**src/rtl/dmem_io_responder.sv**
```systemverilog
`default_nettype none
// ============================================================================
// Module      : dmem_io_responder
// Description : Data-port responder for a single-cycle MIPS datapath. Decodes
//               the byte address into a word-addressed data RAM and a small
//               memory-mapped I/O block (LED, switches, cycle counter).
//               Stalls the processor for one cycle while a RAM read is in
//               flight.
// Revision    : 1.0 - initial release
// ============================================================================
module dmem_io_responder #(
    parameter int               DBITS     = 32,
    parameter int               NLOC      = 64,
    parameter logic [DBITS-1:0] DMEM_BASE = 32'h1001_0000,
    parameter logic [DBITS-1:0] IO_BASE   = 32'h1003_0000
) (
    input  logic             clk,
    input  logic             reset,
    input  logic [DBITS-1:0] mem_addr,
    input  logic [DBITS-1:0] mem_writedata,
    input  logic             mem_wr,
    input  logic             mem_rd,
    output logic [DBITS-1:0] mem_readdata,
    output logic             enable,
    input  logic [15:0]      sw,
    output logic [15:0]      led,
    output logic             addr_err
);

    localparam int               c_AW       = $clog2(NLOC);
    localparam logic [DBITS-1:0] c_DMEM_END = DMEM_BASE + DBITS'(4 * NLOC);
    localparam logic [DBITS-1:0] c_IO_LED   = IO_BASE;
    localparam logic [DBITS-1:0] c_IO_SW    = IO_BASE + DBITS'(4);
    localparam logic [DBITS-1:0] c_IO_CYC   = IO_BASE + DBITS'(8);
    localparam logic [DBITS-1:0] c_ONE      = DBITS'(1);

    localparam logic [0:0] c_ST_IDLE    = 1'b0;
    localparam logic [0:0] c_ST_RD_WAIT = 1'b1;

    logic [0:0]       r_state;
    logic [0:0]       w_state_nxt;
    logic [15:0]      r_led;
    logic [DBITS-1:0] r_cycles;
    logic             r_addr_err;
    logic [DBITS-1:0] r_ram [NLOC];
    logic [DBITS-1:0] r_ram_q;

    logic             w_dmem_hit;
    logic             w_io_led;
    logic             w_io_sw;
    logic             w_io_cyc;
    logic             w_unmapped;
    logic             w_rd_only;
    logic             w_ram_we;
    logic             w_ram_re;
    logic [c_AW-1:0]  w_idx;
    logic             w_enable;
    logic [DBITS-1:0] w_rdata;

    // Low two address bits take part only in the RAM range check; I/O
    // registers are matched on the word address.
    assign w_dmem_hit = (mem_addr >= DMEM_BASE) && (mem_addr < c_DMEM_END);
    assign w_io_led   = (mem_addr[DBITS-1:2] == c_IO_LED[DBITS-1:2]);
    assign w_io_sw    = (mem_addr[DBITS-1:2] == c_IO_SW[DBITS-1:2]);
    assign w_io_cyc   = (mem_addr[DBITS-1:2] == c_IO_CYC[DBITS-1:2]);
    assign w_unmapped = !(w_dmem_hit || w_io_led || w_io_sw || w_io_cyc);
    assign w_idx      = mem_addr[c_AW+1:2];

    // A simultaneous read and write is handled purely as a write.
    assign w_rd_only  = mem_rd && !mem_wr;
    assign w_ram_we   = mem_wr && w_dmem_hit;
    assign w_ram_re   = (r_state == c_ST_IDLE) && w_rd_only && w_dmem_hit;

    // Data RAM: synchronous write, registered read launched from IDLE only.
    always_ff @(posedge clk) begin
        if (w_ram_we) begin
            r_ram[w_idx] <= mem_writedata;
        end
        if (w_ram_re) begin
            r_ram_q <= r_ram[w_idx];
        end
    end

    // Control state, I/O registers, free-running counter and sticky error.
    always_ff @(posedge clk or negedge reset) begin
        if (!reset) begin
            r_state    <= c_ST_IDLE;
            r_led      <= 16'h0000;
            r_cycles   <= '0;
            r_addr_err <= 1'b0;
        end else begin
            r_state <= w_state_nxt;
            if (mem_wr && w_io_led) begin
                r_led <= mem_writedata[15:0];
            end
            // Clearing write takes priority over the per-cycle increment.
            if (mem_wr && w_io_cyc) begin
                r_cycles <= '0;
            end else begin
                r_cycles <= r_cycles + c_ONE;
            end
            if ((mem_rd || mem_wr) && w_unmapped) begin
                r_addr_err <= 1'b1;
            end
        end
    end

    // Next state, stall and read-data mux; reset forces enable high and data low.
    always_comb begin
        w_state_nxt = r_state;
        w_enable    = 1'b1;
        w_rdata     = '0;
        if (r_state == c_ST_RD_WAIT) begin
            w_rdata     = r_ram_q;
            w_state_nxt = c_ST_IDLE;
        end else if (w_ram_re) begin
            w_enable    = 1'b0;
            w_state_nxt = c_ST_RD_WAIT;
        end else if (w_rd_only) begin
            if (w_io_led) begin
                w_rdata = {{(DBITS-16){1'b0}}, r_led};
            end else if (w_io_sw) begin
                w_rdata = {{(DBITS-16){1'b0}}, sw};
            end else if (w_io_cyc) begin
                w_rdata = r_cycles;
            end
        end
        if (!reset) begin
            w_enable = 1'b1;
            w_rdata  = '0;
        end
    end

    assign mem_readdata = w_rdata;
    assign enable       = w_enable;
    assign led          = r_led;
    assign addr_err     = r_addr_err;

endmodule
`default_nettype wire

```
**config.mk**
```make
export PLATFORM = asap7
export DESIGN_NAME = dmem_io_responder
export DESIGN_NICKNAME = d
export VERILOG_FILES = /design/src/rtl/dmem_io_responder.sv
export SDC_FILE = /design/constraint.sdc
export NUM_CORES = 2
export LEC_CHECK = 0
export BUFFER_PORTS_ARGS = -buffer_cell BUFx2_ASAP7_75t_R
export CORE_MARGIN = 1.5
export CORE_UTILIZATION = 40
export CORNER = TC
export CTS_BUF_LIST = BUFx4_ASAP7_75t_R
export DETAILED_ROUTE_END_ITERATION = 8
export MAX_ROUTING_LAYER = M5
export PLACE_DENSITY = 0.67
export RECOVER_POWER = 100
export SKIP_LAST_GASP = 1
export SYNTH_ARGS = -nofsm -noshare
export SYNTH_HDL_FRONTEND = slang
export SYNTH_SLANG_ARGS = --single-unit
```
**constraint.sdc**
```tcl
# times in ps, capacitances in fF
create_clock -name clk -period 503 [get_ports clk]
set_input_delay 25.15 -clock clk [delete_from_list [all_inputs] [get_ports clk]]
set_output_delay 25.15 -clock clk [all_outputs]
set_load 1 [all_outputs]
```
# Word level (Yosys, flattened, before mapping)
# Memory sizes are Yosys's and may differ from the RTL's. A register that Yosys moved wholly into a read port is not among the register bits.
# Cells that the tools add are included.
dict set report word_totals {
  ff_bits 50
  ramBits 2048
  input_bits 84
  elab_cells 41
  n_memories 1
}
dict set report classes {
  add_sub_neg 1
  eq_ne 3
  n_bitwise 1
  magnitude_cmp 2
  mux 15
  reduce_logical 14
}
# name depth word_bits rd rd_clocked_by_memory_dff wr line_no
set mem_list {}
lappend mem_list {r_ram 64 32 1 1 1 45} ;# logic [DBITS-1:0] r_ram [NLOC];
# cell n
set ops {}
lappend ops {{32-bit two-way mux} 8}
lappend ops {{30-bit by 27-bit equality test with 1-bit output, second input constant} 3}
lappend ops {{32-bit by 1-bit adder with 32-bit output, second input constant} 1}
lappend ops {{32-bit by 29-bit >= comparator with 1-bit output, second input constant} 1}
lappend ops {{32-bit by 29-bit less-than comparator with 1-bit output, second input constant} 1}
lappend ops {{1-bit logical AND} 8}
lappend ops {{1-bit two-way mux} 7}
lappend ops {{1-bit logical OR} 4}
lappend ops {{1-bit zero test} 2}
lappend ops {{1-bit inverter} 1}

# Depth between registers and ports, before layout
dict set report depth {
  ltp_word 8
  mapped_depth 11
  mapped_depth_nobuf 7
}

# Worst setup path before layout
# OpenSTA, ideal clock, no wires.
dict set report synth_path {
  path_kind {reg2reg}
  startpoint {register r_cycles[0]}
  endpoint {register r_cycles[31]}
  slack_ps 89.6
  n_path_buf 1
  path_stages_with_launch 9
  required_time_ps 484.5
  arrival_ps 394.8
  setup_ps 18.5
  cell_sequence {DFFASRHQNx1 -> OR4x1 -> OR5x1 -> BUFx3 -> OR4x1 -> OR4x1 -> OR3x1 -> XOR2x2 -> AND2x4}
}
dict set report synth_between {
  elab_chain_cells 2
}
# item line_no
set synth_lines {}
lappend synth_lines {{from (decl)} 43} ;# logic [DBITS-1:0] r_cycles;
lappend synth_lines {{from (signal assigned)} 100} ;# r_cycles <= r_cycles + c_ONE;
lappend synth_lines {{32-bit by 1-bit adder with 32-bit output} 100}
lappend synth_lines {{32-bit two-way mux} 97} ;# if (mem_wr && w_io_cyc) begin
# Every way passes these cells.
# A chain may end at the register's enable or synchronous reset.

# Worst setup path in the final report
dict set report layout_path {
  startpoint {input port mem_addr[2]}
  endpoint {output port mem_readdata[7]}
}
dict set report layout_between {
  elab_chain_cells 8
  elab_cells_between_ends 14
  cone_classes {2 x order compare; 3 x eq/ne; 7 x mux; 2 x reduce/logical}
}
# item line_no
set layout_lines {}
lappend layout_lines {{from (decl)} 19} ;# input logic [DBITS-1:0] mem_addr,
lappend layout_lines {{branches (longest 5 deep; another with 32-bit by 29-bit >= comparator with 1-bit output)} --}
lappend layout_lines {{32-bit two-way mux (*)} 116} ;# end else if (w_ram_re) begin
lappend layout_lines {{32-bit two-way mux (*)} 113} ;# if (r_state == c_ST_RD_WAIT) begin
lappend layout_lines {{32-bit two-way mux (*)} 128} ;# if (!reset) begin
lappend layout_lines {{to (decl)} 23} ;# output logic [DBITS-1:0] mem_readdata,
# Every way passes the cells marked *.

==> results.cfg <==
[synth]
yosys.area.top_type = DFFHQNx1
ys_top_cells_by_area = DFFHQNx1, AO21x1, NOR2x1
synthCells = 11100
synth_top_area_share_pct = 42.5
synth_common_cells = AO21x1, DFFHQNx1, NOR2x1
syn_area_mm2 = 0.00143
yosysSeqAreaShare_pct = 43.8
yosys.cell_count.top_type = AO21x1
synthFlopType = DFFHQNx1
yosysUniqueCellTypes = 34
async_reset_ff_share_pct = 2.35
synth_area_per_cell_um2 = 0.129
ys_seq_elements = 2130
synth_warnings = 1

[setup_path]
path_max_fanout = 47
crit_type = primary input to primary output
crit_required_ps = 478
arrival_ps = 455
crit_path_end_kind = primary output
critPathLaunch = mem_addr[2]
timing.rr.start = r_cycles[0]
startpoint_type = primary input

[floorplanning]
dieHeight_um = 62.7
num_io_pins = 134
core-area_mm2 = 0.00355
die_area_mm2 = 0.00394
initial_core_util_pct = 40.2
rows = 220
die_x_um = 62.7

[detailed_routing]
avgRoutedWirePerCell_um = 2.90
drtAntennaViolNets = 0
drt_first_pass_iters = 5
drcViolationCount = 0
num_vias = 96600
drt-initial-drc-count = 2365
via_per_inst = 8.06
totalWireLength_um = 34800

[place]
dp_cells = 11100
portBuffers = 131
gp_congestion = 0.646
place_area_mm2 = 0.00141
post-place-ws_ps = 44.0
dpl.hpwl_um = 21800

[power]
cellPowerDensity_mw_per_mm2 = 6240
peakVddDrop_mv = 2.86
power_leakage_nw = 1400

[timing]
setup_slack_ps = 22.8
final_max_slew_viol_count = 499
relSlewSlack_pct = -22.5
clock-skew-final_ps = 13.1
finalSetupViolations = 0
setup_tns_ps = 0
rsz0062_at_grt = false
fin_crit_sh_pct = 95.5
fmax_mhz = 2080
hold_viol_final = 0
finalCriticalPeriod_ps = 480
worst_pin_slew_ps = 392

[clock_tree]
cts_buffer_depth = 4
cts_max_level = 5
clkTransAtPathRegs_ps = 18
root_buffer = BUFx4
clk_latency_ps = 160
cts_tree = done
cts_sinks = 2130
numCtsBuffers = 367

[grt]
grt_pass1_wl_um = 51000
grt_max_degree = 120
grt-ovfl-total = 0
grt_pass1_vias = 86900
grt_usage_pct = 13.2

[final_layout]
postLayoutCoreUtil_pct = 41.6
multiInputGateArea_um2 = 690
seq_area_um2 = 625
drive_above_1_share_pct = 23.7
n_fill_cell = 16400
diodes = 0
area_delta_synth_final_pct = 3.37
nets = 11200
stdcell_area_mm2 = 0.00148
finalNonFillerCells = 12000

[run_status]
failed_checks = max-slew violations
status = finished with violations

[flow_run]
cap_violations = 0

[worst_hold_path]
worstHoldStart = mem_writedata[26]
min_path_type = primary input to flop
routing by layer:
layer / GRT usage, % / up-vias / wire length (µm)
M5: 2.08 / 0 / 1030
M3: 20.4 / 5782 / 16300
M1: - / 37000 / -
M2: 24.1 / 53200 / 13300
M7: - / - / 0
M6: - / 0 / 0
M4: 3.03 / 653 / 4160
where the power goes:
group          internal (mW)  switching [mW]  leakage (nW)
registers               4.94     0.000000845           447
logic                  0.194           0.373           882
clock network           1.89            1.81          66.7
total                   7.02            2.18          1400
registers in the layout (all words and copies together), names as in the netlist:
name	count
r_ram	2048
r_ram_q	32
r_cycles	32
r_state	1
addr_err	1
led	16
cells by family (layout without fill, tap and decap cells):
group                     count (synthesis)  count (layout)  share of synthesized area [%]
and+or+nand+nor                        3523            3523                           21.8
buffers and inverters                  1563            1780                           7.73
AOI/OAI and AO/OA                      3830            3830                           26.5
DFF                                    2130            2130                           43.8
other                                     1              50                        0.00306
xor gates and xnor gates                  9               9                          0.101
final timing paths:
path,end,slack (ps),depth (start not counted)
max in group asynchronous,r_cycles[5],331,11
min,r_ram[56][26],21,7
min in group asynchronous,r_cycles[15],39,11
min reg2reg,r_ram[6][23],69,2
max reg2reg,r_cycles[31],41,7
max,mem_readdata[7],23,9
critical path: stages:
cell and delay [ps]:
BUFx2 15, BUFx2 29, BUFx6f 31, OR3x1 88
OR2x2 58, OR3x1 71, OAI22x1 33, OA21x2 29
BUFx2 20
repair_timing:
| item | 4_1_cts | 5_1_grt |
|---|---|---|
| gates cloned | 0 | 0 |
| pin swaps | 0 | 1 |
| gates resized for setup | 1 | 0 |
| hold buffers | 254 | 0 |
| hold endpoints to repair | 2036 | 0 |
| setup buffers | 0 | 1 |
| setup endpoints to repair | 16 | 14 |
final cells by class:
cell class	count	area share (%)
multi-input cells	7362	46.8
flip-flops and latches	2130	42.4
repair buffers	722	4.06
clock buffers	529	3.66
inverters	478	1.42
well taps	662	1.31
clock inverters	51	0.238
tie cells	50	0.148
stage by stage:
step,power [mW],hold slack [ps]
CTS,9.22,0.0921
finish,9.21,21.2
floorplan,5.53,3.99
detailed placement,5.65,31.1
global route,9.43,1.82
global placement,5.64,30.7
cells in the final DEF, fill, tap and decap left out, drive strengths merged:
cell,n
OR3,104
OR5,3
AND2,571
OA222,8
AO221,52
AOI211,18
OAI22,32
AOI22,152
OA21,221
XOR2,9
DFFHQN,2080
NAND2,492
BUF,1251
DFFASRHQN,50
OR2,102
INV,529
OR4,34
OA211,460
NOR3,6
AOI221,46
AND4,20
NOR2,2086
AND3,105
AO22,72
AO21,2684
TIEHI,50
OAI21,84
AOI21,1
Power figures use the tool's default switching activity.
